[src/rtl/xmodem_loader_if.sv]
// UART and IMEM signals seen by the XMODEM program loader.
// The master modport is the loader side; the slave modport is the UART FIFOs and IMEM side.
interface xmodem_loader_if #(
  parameter int NB_UART_DATA    = 8,
  parameter int NB_INSTRUCTION  = 32,
  parameter int IMEM_ADDR_WIDTH = 7
);
  // UART RX FIFO (first-word-fall-through head byte)
  logic                       rx_empty;
  logic [NB_UART_DATA-1:0]    rx_data;
  logic                       rx_rd;
  // UART TX path
  logic                       tx_wr;
  logic [NB_UART_DATA-1:0]    tx_data;
  logic                       tx_start;
  logic                       tx_done;
  // Instruction memory write port
  logic                       imem_wr;
  logic [IMEM_ADDR_WIDTH-1:0] imem_addr;
  logic [NB_INSTRUCTION-1:0]  imem_data;

  modport master (
    input  rx_empty, rx_data, tx_done,
    output rx_rd, tx_wr, tx_data, tx_start, imem_wr, imem_addr, imem_data
  );

  modport slave (
    output rx_empty, rx_data, tx_done,
    input  rx_rd, tx_wr, tx_data, tx_start, imem_wr, imem_addr, imem_data
  );
endinterface

[src/rtl/xmodem_loader.sv]
// XMODEM-checksum program loader: receives 128-byte blocks from the UART RX FIFO,
// packs every 4 bytes into a little-endian instruction word written to IMEM,
// and answers each block or EOT with ACK/NAK on the UART TX path.
module xmodem_loader #(
  parameter int NB_UART_DATA    = 8,
  parameter int NB_INSTRUCTION  = 32,
  parameter int IMEM_ADDR_WIDTH = 7
) (
  input  logic            clk,
  input  logic            i_rst,
  input  logic            i_en,
  xmodem_loader_if.master bus,
  output logic            o_busy,
  output logic            o_done,
  output logic            o_overflow
);
  localparam int NB          = NB_UART_DATA;
  localparam int NI          = NB_INSTRUCTION;
  localparam int AW          = IMEM_ADDR_WIDTH;
  localparam int BPW         = NI / NB;
  localparam int WIW         = (BPW > 1) ? $clog2(BPW) : 1;
  localparam int BLOCK_BYTES = 128;

  localparam logic [NB-1:0] SOH = NB'(8'h01);
  localparam logic [NB-1:0] EOT = NB'(8'h04);
  localparam logic [NB-1:0] ACK = NB'(8'h06);
  localparam logic [NB-1:0] NAK = NB'(8'h15);

  typedef enum logic [3:0] {
    S_IDLE, S_WAIT_SOH, S_BLK, S_BLK_N, S_DATA, S_CKSUM,
    S_SEND_WR, S_SEND_START, S_SEND_WAIT, S_DONE
  } state_t;

  state_t          state_q, state_d;
  logic [NB-1:0]   expect_q, expect_d;     // next block number to accept
  logic [NB-1:0]   blk_q, blk_d;
  logic [NB-1:0]   blkn_q, blkn_d;
  logic [NB-1:0]   sum_q, sum_d;
  logic [6:0]      cnt_q, cnt_d;           // data byte index within the block
  logic [WIW-1:0]  widx_q, widx_d;         // byte index within the word
  logic [NI-1:0]   word_q, word_d;
  logic [AW:0]     addr_q, addr_d;         // extra MSB flags "past end of IMEM"
  logic [AW:0]     base_q, base_d;         // address at BLK entry (rewind target)
  logic [AW:0]     last_base_q, last_base_d; // start of the last accepted block
  logic            ovf_q, ovf_d;
  logic            rd_q, rd_d;
  logic            imem_wr_q, imem_wr_d;
  logic [AW-1:0]   imem_addr_q, imem_addr_d;
  logic [NI-1:0]   imem_data_q, imem_data_d;
  logic [NB-1:0]   tx_byte_q, tx_byte_d;
  logic            eot_q, eot_d;

  logic            wants_byte, take, cmp_ok, sum_ok;

  // A byte is consumed only in receiving states, and never the cycle right after a pop
  // so the FIFO head has time to advance.
  assign wants_byte = state_q inside {S_WAIT_SOH, S_BLK, S_BLK_N, S_DATA, S_CKSUM};
  assign take       = wants_byte && i_en && !bus.rx_empty && !rd_q;

  assign bus.rx_rd     = take;
  assign bus.tx_wr     = (state_q == S_SEND_WR);
  assign bus.tx_start  = (state_q == S_SEND_START);
  assign bus.tx_data   = tx_byte_q;
  assign bus.imem_wr   = imem_wr_q;
  assign bus.imem_addr = imem_addr_q;
  assign bus.imem_data = imem_data_q;
  assign o_busy        = !(state_q inside {S_IDLE, S_DONE});
  assign o_done        = (state_q == S_DONE);
  assign o_overflow    = ovf_q;

  // Next-state and datapath decode for the whole loader.
  always_comb begin
    // NOTE: every _d takes its held value first, so no branch can leave one unassigned and infer a latch.
    state_d     = state_q;
    expect_d    = expect_q;
    blk_d       = blk_q;
    blkn_d      = blkn_q;
    sum_d       = sum_q;
    cnt_d       = cnt_q;
    widx_d      = widx_q;
    word_d      = word_q;
    addr_d      = addr_q;
    base_d      = base_q;
    last_base_d = last_base_q;
    ovf_d       = ovf_q;
    imem_addr_d = imem_addr_q;
    imem_data_d = imem_data_q;
    tx_byte_d   = tx_byte_q;
    eot_d       = eot_q;
    imem_wr_d   = 1'b0;
    rd_d        = take;
    cmp_ok      = (blk_q == ~blkn_q);
    sum_ok      = (bus.rx_data == sum_q);

    unique case (state_q)
      S_IDLE: begin
        expect_d    = NB'(1);
        sum_d       = '0;
        cnt_d       = '0;
        widx_d      = '0;
        addr_d      = '0;
        base_d      = '0;
        last_base_d = '0;
        ovf_d       = 1'b0;
        eot_d       = 1'b0;
        if (i_en) state_d = S_WAIT_SOH;
      end
      S_WAIT_SOH: if (take) begin
        if (bus.rx_data == SOH) begin
          base_d  = addr_q;
          state_d = S_BLK;
        end else if (bus.rx_data == EOT) begin
          tx_byte_d = ACK;
          eot_d     = 1'b1;
          state_d   = S_SEND_WR;
        end
      end
      S_BLK: if (take) begin
        blk_d = bus.rx_data;
        // A likely retransmit of the accepted block is written over that block's words.
        if (bus.rx_data == expect_q - NB'(1)) addr_d = last_base_q;
        state_d = S_BLK_N;
      end
      S_BLK_N: if (take) begin
        blkn_d  = bus.rx_data;
        sum_d   = '0;
        cnt_d   = '0;
        widx_d  = '0;
        state_d = S_DATA;
      end
      S_DATA: if (take) begin
        sum_d  = sum_q + bus.rx_data;
        word_d = {bus.rx_data, word_q[NI-1:NB]};
        cnt_d  = cnt_q + 7'd1;
        widx_d = widx_q + WIW'(1);
        if (widx_q == WIW'(BPW - 1)) begin
          widx_d = '0;
          if (addr_q[AW]) begin
            ovf_d = 1'b1;
          end else begin
            imem_wr_d   = 1'b1;
            imem_addr_d = addr_q[AW-1:0];
            imem_data_d = word_d;
            addr_d      = addr_q + 1'b1;
          end
        end
        if (cnt_q == 7'(BLOCK_BYTES - 1)) state_d = S_CKSUM;
      end
      S_CKSUM: if (take) begin
        eot_d   = 1'b0;
        state_d = S_SEND_WR;
        if (cmp_ok && sum_ok && blk_q == expect_q) begin
          expect_d    = expect_q + NB'(1);
          last_base_d = base_q;
          tx_byte_d   = ACK;
        end else if (cmp_ok && sum_ok && blk_q == expect_q - NB'(1)) begin
          addr_d    = base_q;
          tx_byte_d = ACK;
        end else begin
          addr_d    = base_q;
          tx_byte_d = NAK;
        end
      end
      S_SEND_WR:    state_d = S_SEND_START;
      S_SEND_START: state_d = S_SEND_WAIT;
      S_SEND_WAIT:  if (bus.tx_done) state_d = eot_q ? S_DONE : S_WAIT_SOH;
      S_DONE:       if (!i_en) state_d = S_IDLE;
      default:      state_d = S_IDLE;
    endcase

    // Disarming aborts any transfer in progress.
    if (!i_en && state_q != S_IDLE && state_q != S_DONE) begin
      state_d   = S_IDLE;
      imem_wr_d = 1'b0;
    end
  end

  // State and datapath registers.
  always_ff @(posedge clk or posedge i_rst) begin
    if (i_rst) begin
      state_q     <= S_IDLE;
      expect_q    <= NB'(1);
      blk_q       <= '0;
      blkn_q      <= '0;
      sum_q       <= '0;
      cnt_q       <= '0;
      widx_q      <= '0;
      word_q      <= '0;
      addr_q      <= '0;
      base_q      <= '0;
      last_base_q <= '0;
      ovf_q       <= 1'b0;
      rd_q        <= 1'b0;
      imem_wr_q   <= 1'b0;
      imem_addr_q <= '0;
      imem_data_q <= '0;
      tx_byte_q   <= '0;
      eot_q       <= 1'b0;
    end else begin
      // NOTE: non-blocking assignments so every register samples pre-edge values.
      state_q     <= state_d;
      expect_q    <= expect_d;
      blk_q       <= blk_d;
      blkn_q      <= blkn_d;
      sum_q       <= sum_d;
      cnt_q       <= cnt_d;
      widx_q      <= widx_d;
      word_q      <= word_d;
      addr_q      <= addr_d;
      base_q      <= base_d;
      last_base_q <= last_base_d;
      ovf_q       <= ovf_d;
      rd_q        <= rd_d;
      imem_wr_q   <= imem_wr_d;
      imem_addr_q <= imem_addr_d;
      imem_data_q <= imem_data_d;
      tx_byte_q   <= tx_byte_d;
      eot_q       <= eot_d;
    end
  end
endmodule

[src/flat_wrapper.sv]
// flat-port wrapper written by rule: the top's interface ports become plain ports
module xmodem_loader_flat 
#(
  parameter int NB_UART_DATA    = 8,
  parameter int NB_INSTRUCTION  = 32,
  parameter int IMEM_ADDR_WIDTH = 7
)
  (clk, i_rst, i_en, o_busy, o_done, o_overflow, bus_rx_empty, bus_rx_data, bus_tx_done, bus_rx_rd, bus_tx_wr, bus_tx_data, bus_tx_start, bus_imem_wr, bus_imem_addr, bus_imem_data);
  xmodem_loader_if #(.NB_UART_DATA(NB_UART_DATA), .NB_INSTRUCTION(NB_INSTRUCTION), .IMEM_ADDR_WIDTH(IMEM_ADDR_WIDTH)) bus_i ();
  input  logic clk;
  input  logic i_rst;
  input  logic i_en;
  output logic o_busy;
  output logic o_done;
  output logic o_overflow;
  input wire logic [$bits(bus_i.rx_empty)-1:0] bus_rx_empty;
  input wire logic [$bits(bus_i.rx_data)-1:0] bus_rx_data;
  input wire logic [$bits(bus_i.tx_done)-1:0] bus_tx_done;
  output wire logic [$bits(bus_i.rx_rd)-1:0] bus_rx_rd;
  output wire logic [$bits(bus_i.tx_wr)-1:0] bus_tx_wr;
  output wire logic [$bits(bus_i.tx_data)-1:0] bus_tx_data;
  output wire logic [$bits(bus_i.tx_start)-1:0] bus_tx_start;
  output wire logic [$bits(bus_i.imem_wr)-1:0] bus_imem_wr;
  output wire logic [$bits(bus_i.imem_addr)-1:0] bus_imem_addr;
  output wire logic [$bits(bus_i.imem_data)-1:0] bus_imem_data;
  assign bus_i.rx_empty = bus_rx_empty;
  assign bus_i.rx_data = bus_rx_data;
  assign bus_i.tx_done = bus_tx_done;
  assign bus_rx_rd = bus_i.rx_rd;
  assign bus_tx_wr = bus_i.tx_wr;
  assign bus_tx_data = bus_i.tx_data;
  assign bus_tx_start = bus_i.tx_start;
  assign bus_imem_wr = bus_i.imem_wr;
  assign bus_imem_addr = bus_i.imem_addr;
  assign bus_imem_data = bus_i.imem_data;
  xmodem_loader #(.NB_UART_DATA(NB_UART_DATA), .NB_INSTRUCTION(NB_INSTRUCTION), .IMEM_ADDR_WIDTH(IMEM_ADDR_WIDTH)) u_core (.clk(clk), .i_rst(i_rst), .i_en(i_en), .bus(bus_i), .o_busy(o_busy), .o_done(o_done), .o_overflow(o_overflow));
endmodule
[config.mk]
export PLATFORM = asap7
export DESIGN_NAME = xmodem_loader_flat
export DESIGN_NICKNAME = d
export VERILOG_FILES = /design/src/rtl/xmodem_loader_if.sv /design/src/rtl/xmodem_loader.sv /design/src/flat_wrapper.sv
export SDC_FILE = /design/constraint.sdc
export NUM_CORES = 1
export LEC_CHECK = 0
export BUFFER_PORTS_ARGS = -buffer_cell BUFx2_ASAP7_75t_R
export CORE_MARGIN = 1
export CORE_UTILIZATION = 37
export CORNER = BC
export DETAILED_ROUTE_END_ITERATION = 8
export PLACE_DENSITY = 0.59
export SYNTH_ARGS = -nofsm -noshare
export SYNTH_HDL_FRONTEND = slang
export SYNTH_SLANG_ARGS = --single-unit
[constraint.sdc]
# times in ps, capacitances in fF
create_clock -name clk -period 855 [get_ports clk]
set_input_delay 213.75 -clock clk [delete_from_list [all_inputs] [get_ports clk]]
set_output_delay 213.75 -clock clk [all_outputs]
set_load 2 [all_outputs]
# After elaboration in Yosys (flattened, before gate mapping)
# Cells that the tools add are included.
[word_totals]
reg_bits = 152
out_inout_bits = 54
[op_classes]
n_bitwise = 2
n_reduce_logical = 36
n_mux = 62
add_sub_neg = 6
n_eq_ne = 43
[op_table]
columns = ["operator", "count"]
rows = [
  ["$mux W8", 20],
  ["$pmux W8 S2", 4],
  ["$mux W4", 13],
  ["$eq A8 B8 Y1", 5],
  ["$pmux W4 S10", 1],
  ["$pmux W8 S4", 1],
  ["$pmux W8 S3", 1],
  ["$ne A3 B2 Y1 const B", 7],
  ["$pmux W7 S3", 1],
  ["$add A8 B1 Y8 const B", 2],
  ["$eq A4 B3 Y1 const B", 4],
  ["$ne A2 B2 Y1 const B", 8],
  ["$mux W7", 2],
  ["$mux W1", 12],
  ["$ne A2 B1 Y1 const B", 6],
  ["$reduce_and A10 Y1", 1],
  ["$reduce_and A5 Y1", 2],
  ["$reduce_bool A2 Y1", 5],
  ["$reduce_and A3 Y1", 3],
  ["$add A8 B8 Y8", 1],
  ["$eq A4 B2 Y1 const B", 2],
  ["$eq A4 B4 Y1 const B", 2],
  ["$eq A8 B1 Y1 const B", 1],
  ["$eq A8 B3 Y1 const B", 1],
  ["other kinds (25)", 44],
]

# Depth between registers and ports, before layout
# Gate-level depths: netlist of the first run.
[logic_depth]
depth_word = 8
mapped_depth = 12
mapped_depth_nobuf = 10

# Worst setup path after synthesis of the first run
# Ideal clock, no wire load.
[synth_path]
path_kind = "input to output"
startpoint = "input bus_rx_empty"
endpoint = "output bus_rx_rd"
slack_ps = 375.4
path_buffers = 0
stages = 3
t_arrival_ps = 265.9
required_ps = 641.2
cell_sequence = "INVx1 -> AND3x1 -> AND2x2"
[synth_between]
elab_chain_len = 3
[synth_rtl]
columns = ["item", "line_no", "text"]
rows = [
  ["start: declaration", "flat_wrapper.sv:16", "input wire logic [$bits(bus_i.rx_empty)-1:0] bus_rx_empty;"],
  ["$logic_not A1 Y1", "xmodem_loader.sv:58", "assign take = wants_byte && i_en && !bus.rx_empty && !rd_q;"],
  ["$logic_and A1 B1 Y1 (2 in a row)", "xmodem_loader.sv:58", ""],
  ["end: declaration", "flat_wrapper.sv:19", "output wire logic [$bits(bus_i.rx_rd)-1:0] bus_rx_rd;"],
]
# Every way passes these cells.

# Worst setup path after layout of the first run
[layout_path]
startpoint = "input i_en"
endpoint = "output bus_rx_rd"
[layout_between]
elab_chain_len = 3
[layout_rtl]
columns = ["item", "line_no", "text"]
rows = [
  ["start: declaration", "flat_wrapper.sv:12", "input logic i_en;"],
  ["$logic_and A1 B1 Y1 (3 in a row)", "xmodem_loader.sv:58", ""],
]
# Every way passes these cells.

==> results of run 1 <==
## power breakdown
group	switching, µW	internal [µW]
sequential	99.5	296
clock	127	134
combinational	241	261
total	467	692
## logic make-up after synthesis
family / after synthesis / share of synthesized area
fa+ha+maj: 6 / 0.00796
xor+xnor: 50 / 0.0688
flops: 139 / 0.450
other cells: 2 / 0.000746
simple gates: 248 / 0.198
buf+inv: 163 / 0.0887
compound gates: 197 / 0.186
## registers in the layout, indices dropped and copies added (netlist names), 2 cells and up
signal	cells
u_core.blkn_q	8
u_core.state_q	4
u_core.widx_q	2
u_core.expect_q	8
u_core.blk_q	8
u_core.bus.tx_data	3
u_core.bus.imem_data	32
u_core.word_q	24
u_core.bus.imem_addr	7
u_core.last_base_q	8
u_core.cnt_q	7
u_core.sum_q	8
u_core.base_q	8
u_core.addr_q	8
## layout make-up
cell class,count,area share
Clock buffer,18,0.0270
Clock inverter,14,0.0296
Inverter,101,0.0333
Multi-Input combinational cell,501,0.404
Sequential cell,139,0.394
Tap cell,130,0.0284
Tie cell,143,0.0468
Timing Repair Buffer,65,0.0362
## layer usage
metal	wire length, µm	GRT usage	up-vias
M5	49	0.0133	0
M6	0	0	0
M7	0	0	-
M2	907	0.165	4301
M3	1060	0.135	287
M4	141	0.0201	43
M1	-	-	2827
## cells in the mapped netlist (all sizes together)
| cell | number |
|---|---|
| DFFASRHQN | 139 |
| NOR2 | 20 |
| TIEHI | 1 |
| OA22 | 2 |
| OR5 | 2 |
| OA221 | 1 |
| AND3 | 22 |
| OAI22 | 3 |
| OAI21 | 25 |
| INV | 101 |
| TIELO | 1 |
| OR2 | 6 |
| AND4 | 11 |
| NAND2 | 92 |
| AO22 | 2 |
| AO21 | 26 |
| OR3 | 43 |
| FA | 2 |
| AOI211 | 3 |
| MAJ | 4 |
| AO221 | 3 |
| OA21 | 96 |
| NAND3 | 4 |
| OR4 | 11 |
| AOI21 | 21 |
| XOR2 | 22 |
| OA222 | 8 |
| OA211 | 7 |
| AND5 | 7 |
| AND2 | 30 |
| XNOR2 | 28 |
| BUF | 62 |
## worst reg2reg max path, stage delays in order (launching register included)
cell and delay, ps:
DFFASRHQNx1 83, INVx1 46, AOI211x1 25, AND2x2 22, AND4x2 61, BUFx3 75
OA21x2 46
## path summary, 6_finish.rpt
kind	startpoint	endpoint	slack, ps	cells after the start
max in group asynchronous	i_rst	u_core.expect_q[0]	483	3
min	u_core.bus.tx_data[0]	u_core.bus.tx_data[0]	39	1
min reg2reg	u_core.bus.tx_data[0]	u_core.bus.tx_data[0]	39	1
max	i_en	bus_rx_rd	341	4
max reg2reg	u_core.state_q[3]	u_core.bus.imem_addr[6]	481	6
min in group asynchronous	i_rst	u_core.bus.imem_addr[4]	159	2
## per-stage QoR
stage          setup slack [ps]  total power, µW  hold WS, ps  cells  instance area [µm²]
2_1_floorplan               280              881         37.0    946                  123
3_5_place_dp                341              903         38.6   1079                  126
6_report                    341             1160         39.0   1111                  134
3_3_place_gp                342              902         38.8   1079                  126
5_1_grt                     338             1200         40.2   1111                  134
4_1_cts                     341             1160         39.3   1111                  134
==> flow_summary.yaml, run 1 <==
outcome:
  status: "complete, but fails checks"
  failed_checks: "max-slew violations"
setup_path:
  crit_fanout: 7
  endpoint_kind: "output port"
  crit_chain: "BUFx2, AND3x1, AND2x2, BUFx2"
  worstPathArrival_ps: 300
  crit_family: "simple AND/OR/NAND/NOR gates"
  critPathSlowestCell: "AND3x1"
  crit_type: "input pin to output port"
  worstSetupStartpointType: "input pin"
  crit_buf_inv: 2
  critPathRequiredTime_ps: 641
  crit_top_cell: "BUFx2"
  cpPeakStageDelay_ps: 31
place:
  place.gp.congestion: 0.537
  hpwl_um: 1480
  port_buffers: 62
pwr:
  p_leak_uw: 0.0699
  p_per_area_mw_per_mm2: 8680
  vdd_drop_max_mv: 1.77
sta:
  slew_headroom: -0.202
  period_share: 0.601
  clock_skew_ps: 5.55
  period_needed_ps: 514
  finalHoldViolations: 0
  slew_viol_final: 42
  fin_tns_setup_ps: 0
  rsz0062_at_grt: "no"
  setup_violations: 0
  max_freq_mhz: 1950
  worstMarginPinSlew_ps: 385
clocking:
  clk_pin_slew_ps: 15
  numCtsBuffers: 17
  ctsLongestPathBuffers: 2
  cts_setup_buffers: 0
  clock-sinks: 139
  htreeDepth: 4
  cts_tree: "done"
  cts_resized: 0
  clkLatencyLatePin_ps: 64
  cts_root_buf: "BUFx4"
  cts_hold_buf: 0
global_routing:
  overflow: 0
  grt_pass1_wl_um: 3460
  grt_pass1_vias: 6747
  grt_max_degree: 116
  grt_usage: 0.0683
route:
  drt_first_pass_iters: 3
  vias_per_cell: 6.71
  first_iter_violations: 190
  ant_nets: 0
  wire_per_inst_um: 1.94
  routed_wl_um: 2150
  drc: 0
  vias: 7458
floorplan:
  die_area_um2: 392
  num_io_pins: 67
  die_h_um: 19.8
  fp.dieW_um: 19.8
  core-area_um2: 312
  rows: 65
  start_util: 0.376
final_layout:
  fin_nets: 983
  syn2layout_area_growth_pct: 14.0
  antenna_cells: 0
  fill_cells: 1579
  layout_common_cells: "139 x DFFASRHQNx1, 139 x TIEHIx1, 100 x INVx1"
  seqCellArea_um2: 52.7
  multi_input_area_um2: 54.0
  fin_util: 0.429
  drive_gt1_frac: 0.315
synthesis:
  ys_warn_count: 1
  yosys.area.top_type: "DFFASRHQNx1"
  netlist_area_um2: 117
  netlist_instances: 805
  synthTopCellsByArea: "DFFASRHQNx1 45%, OA21x2 8.4%, NAND2x1 6.9%"
  synth_area_per_cell_um2: 0.146
  synth_top_area_share: 0.450
  synth_seq_cells: 139
  ys_seq_area_frac: 0.450
  synth.distinct_cells: 46
run:
  timing.max_cap.violations: 0
hold_path:
  hold_class: "flip-flop to flip-flop"
Power figures use the tool's default switching activity.
==> run 2: changes to the inputs <==
--- a/config.mk
+++ b/config.mk
@@ -10,7 +10,7 @@
 export CORE_UTILIZATION = 37
 export CORNER = BC
 export DETAILED_ROUTE_END_ITERATION = 8
-export PLACE_DENSITY = 0.59
+export PLACE_DENSITY = 0.6
 export SYNTH_ARGS = -nofsm -noshare
 export SYNTH_HDL_FRONTEND = slang
 export SYNTH_SLANG_ARGS = --single-unit
==> constraint.sdc (replaced) <==
# times in ps, capacitances in fF
create_clock -name clk -period 450 [get_ports clk]
set_input_delay 112.5 -clock clk [delete_from_list [all_inputs] [get_ports clk]]
set_output_delay 112.5 -clock clk [all_outputs]
set_load 2 [all_outputs]
==> run 2 against run 1 <==
The run now ends clean; non-clock buffer count up 6; via count fell by 0.24%; critical path depth is the same; combinational power up 92%; flip-flop and latch count unchanged; highest routed layer unchanged.
==> flow_summary.yaml, run 2 (synthesized netlist as in run 1, its figures left out) <==
clocking:
  cts_tree: "done"
  numCtsBuffers: 17
  htreeDepth: 4
  clk_pin_slew_ps: 15
  clock-sinks: 139
  cts_resized: 0
  ctsLongestPathBuffers: 2
  cts_hold_buf: 0
  clkLatencyLatePin_ps: 63
  cts_setup_buffers: 0
  cts_root_buf: "BUFx4"
sta:
  whs_ps: 38.7
  clock_skew_ps: 4.97
  rsz0062_at_grt: "no"
  slew_headroom: 0.502
  fin_tns_setup_ps: 0
  period_needed_ps: 370
  setup_violations: 0
  worstMarginPinSlew_ps: 159
  period_share: 0.822
  slew_viol_final: 0
  finalHoldViolations: 0
  max_freq_mhz: 2700
place:
  port_buffers: 62
  hpwl_um: 1540
  place_area_um2: 127
  place.gp.congestion: 0.548
pwr:
  swShare: 0.402
  clkPwrFrac: 0.222
  vdd_drop_max_mv: 4.28
  p_leak_uw: 0.0706
  p_comb_frac: 0.438
  power.internal_uw: 1320
  p_seq_frac: 0.340
  p_per_area_mw_per_mm2: 16500
  p_switching_uw: 887
route:
  first_iter_violations: 221
  routed_wl_um: 2150
  ant_nets: 0
  vias_per_cell: 6.66
  drt_first_pass_iters: 4
  wire_per_inst_um: 1.92
  vias: 7440
  drc: 0
global_routing:
  grt_busiest_layer: "M2"
  overflow: 0
  grt_use_m4: 0.0203
  grt_max_degree: 73
  grt_use_m2: 0.171
  grt_use_m3: 0.129
  grt_pass1_wl_um: 3430
  grt_pass1_vias: 6695
  grt_usage: 0.0683
hold_path:
  hold_class: "flip-flop to flip-flop"
outcome:
  status: "complete, no violations"
final_layout:
  layout_common_cells: "139 x DFFASRHQNx1, 139 x TIEHIx1, 100 x INVx1"
  antenna_cells: 0
  drive_gt1_frac: 0.319
  syn2layout_area_growth_pct: 13.9
  seqCellArea_um2: 52.7
  fin_nets: 989
  largest_register_ffs: 32
  multi_input_area_um2: 54.0
  finalInstanceArea_um2: 134
  fill_cells: 1580
setup_path:
  worstSetupStartpointType: "flip-flop"
  crit_buf_inv: 2
  critPathSlowestCell: "DFFASRHQNx1"
  worstPathArrival_ps: 257
  crit_fanout: 18
  crit_family: "flip-flops"
  critPathRequiredTime_ps: 338
  crit_type: "flip-flop to output port"
  endpoint_kind: "output port"
  crit_chain: "INVx1, AND3x1, NOR2x1, BUFx2"
  cpPeakStageDelay_ps: 79
  r2r_slack_ps: 125
floorplan:
  start_util: 0.376
  core-area_um2: 312
  die_h_um: 19.8
  rows: 65
  num_io_pins: 67
  fp.dieW_um: 19.8
  die_area_um2: 392
run:
  timing.max_cap.violations: 0
[run 2: cell type report]
cell class | instances | share of cell area
clock inverters | 14 | 0.0246
well taps | 130 | 0.0284
clock buffers | 18 | 0.0270
repair buffers | 71 | 0.0406
inverters | 101 | 0.0333
flip-flops and latches | 139 | 0.395
multi-input cells | 501 | 0.405
tie cells | 143 | 0.0468
[run 2: power groups by stage]
| stage | logic, µW | registers (µW) | clock network [µW] |
|---|---|---|---|
| 6_report | 966 | 750 | 490 |
| 5_1_grt | 1010 | 762 | 513 |
| 4_1_cts | 968 | 750 | 499 |
| 3_5_place_dp | 967 | 759 | 0 |
| 3_3_place_gp | 960 | 759 | 0 |
| 2_1_floorplan | 984 | 689 | 0 |
[run 2: routing by layer]
layer / vias up / wire [µm]
M3: 330 / 1020
M6: 0 / 0
M7: - / 0
M2: 4226 / 911
M1: 2838 / -
M4: 46 / 171
M5: 0 / 46
[run 2: path summary, 6_finish.rpt]
check	endpoint	cells past startpoint	start
worst max register to register	u_core.last_base_q[6]	7	u_core.state_q[3]
worst min-delay path	u_core.bus.tx_data[0]	1	u_core.bus.tx_data[0]
max in group asynchronous	u_core.expect_q[0]	3	i_rst
min in group asynchronous	u_core.bus.imem_addr[4]	2	i_rst
worst max-delay path	o_busy	4	u_core.state_q[3]
worst min register to register	u_core.bus.tx_data[0]	1	u_core.bus.tx_data[0]
[run 2: per-stage QoR]
stage	std cells	setup slack, ps	power [µW]	utilization
detailed placement	1085	87.7	1730	0.406
global placement	1085	90.3	1720	0.406
CTS	1117	82.5	2220	0.428
finish	1117	80.1	2210	0.428
floorplan	946	118	1670	-
global route	1117	70.6	2290	0.428
[run 2: worst reg2reg max path: stages (launching register included)]
cell,delay [ps]
DFFASRHQNx1,81
INVx1,47
OR4x1,75
OAI22x1,36
BUFx3,31
OR3x1,28
INVx1,6
AO21x1,15
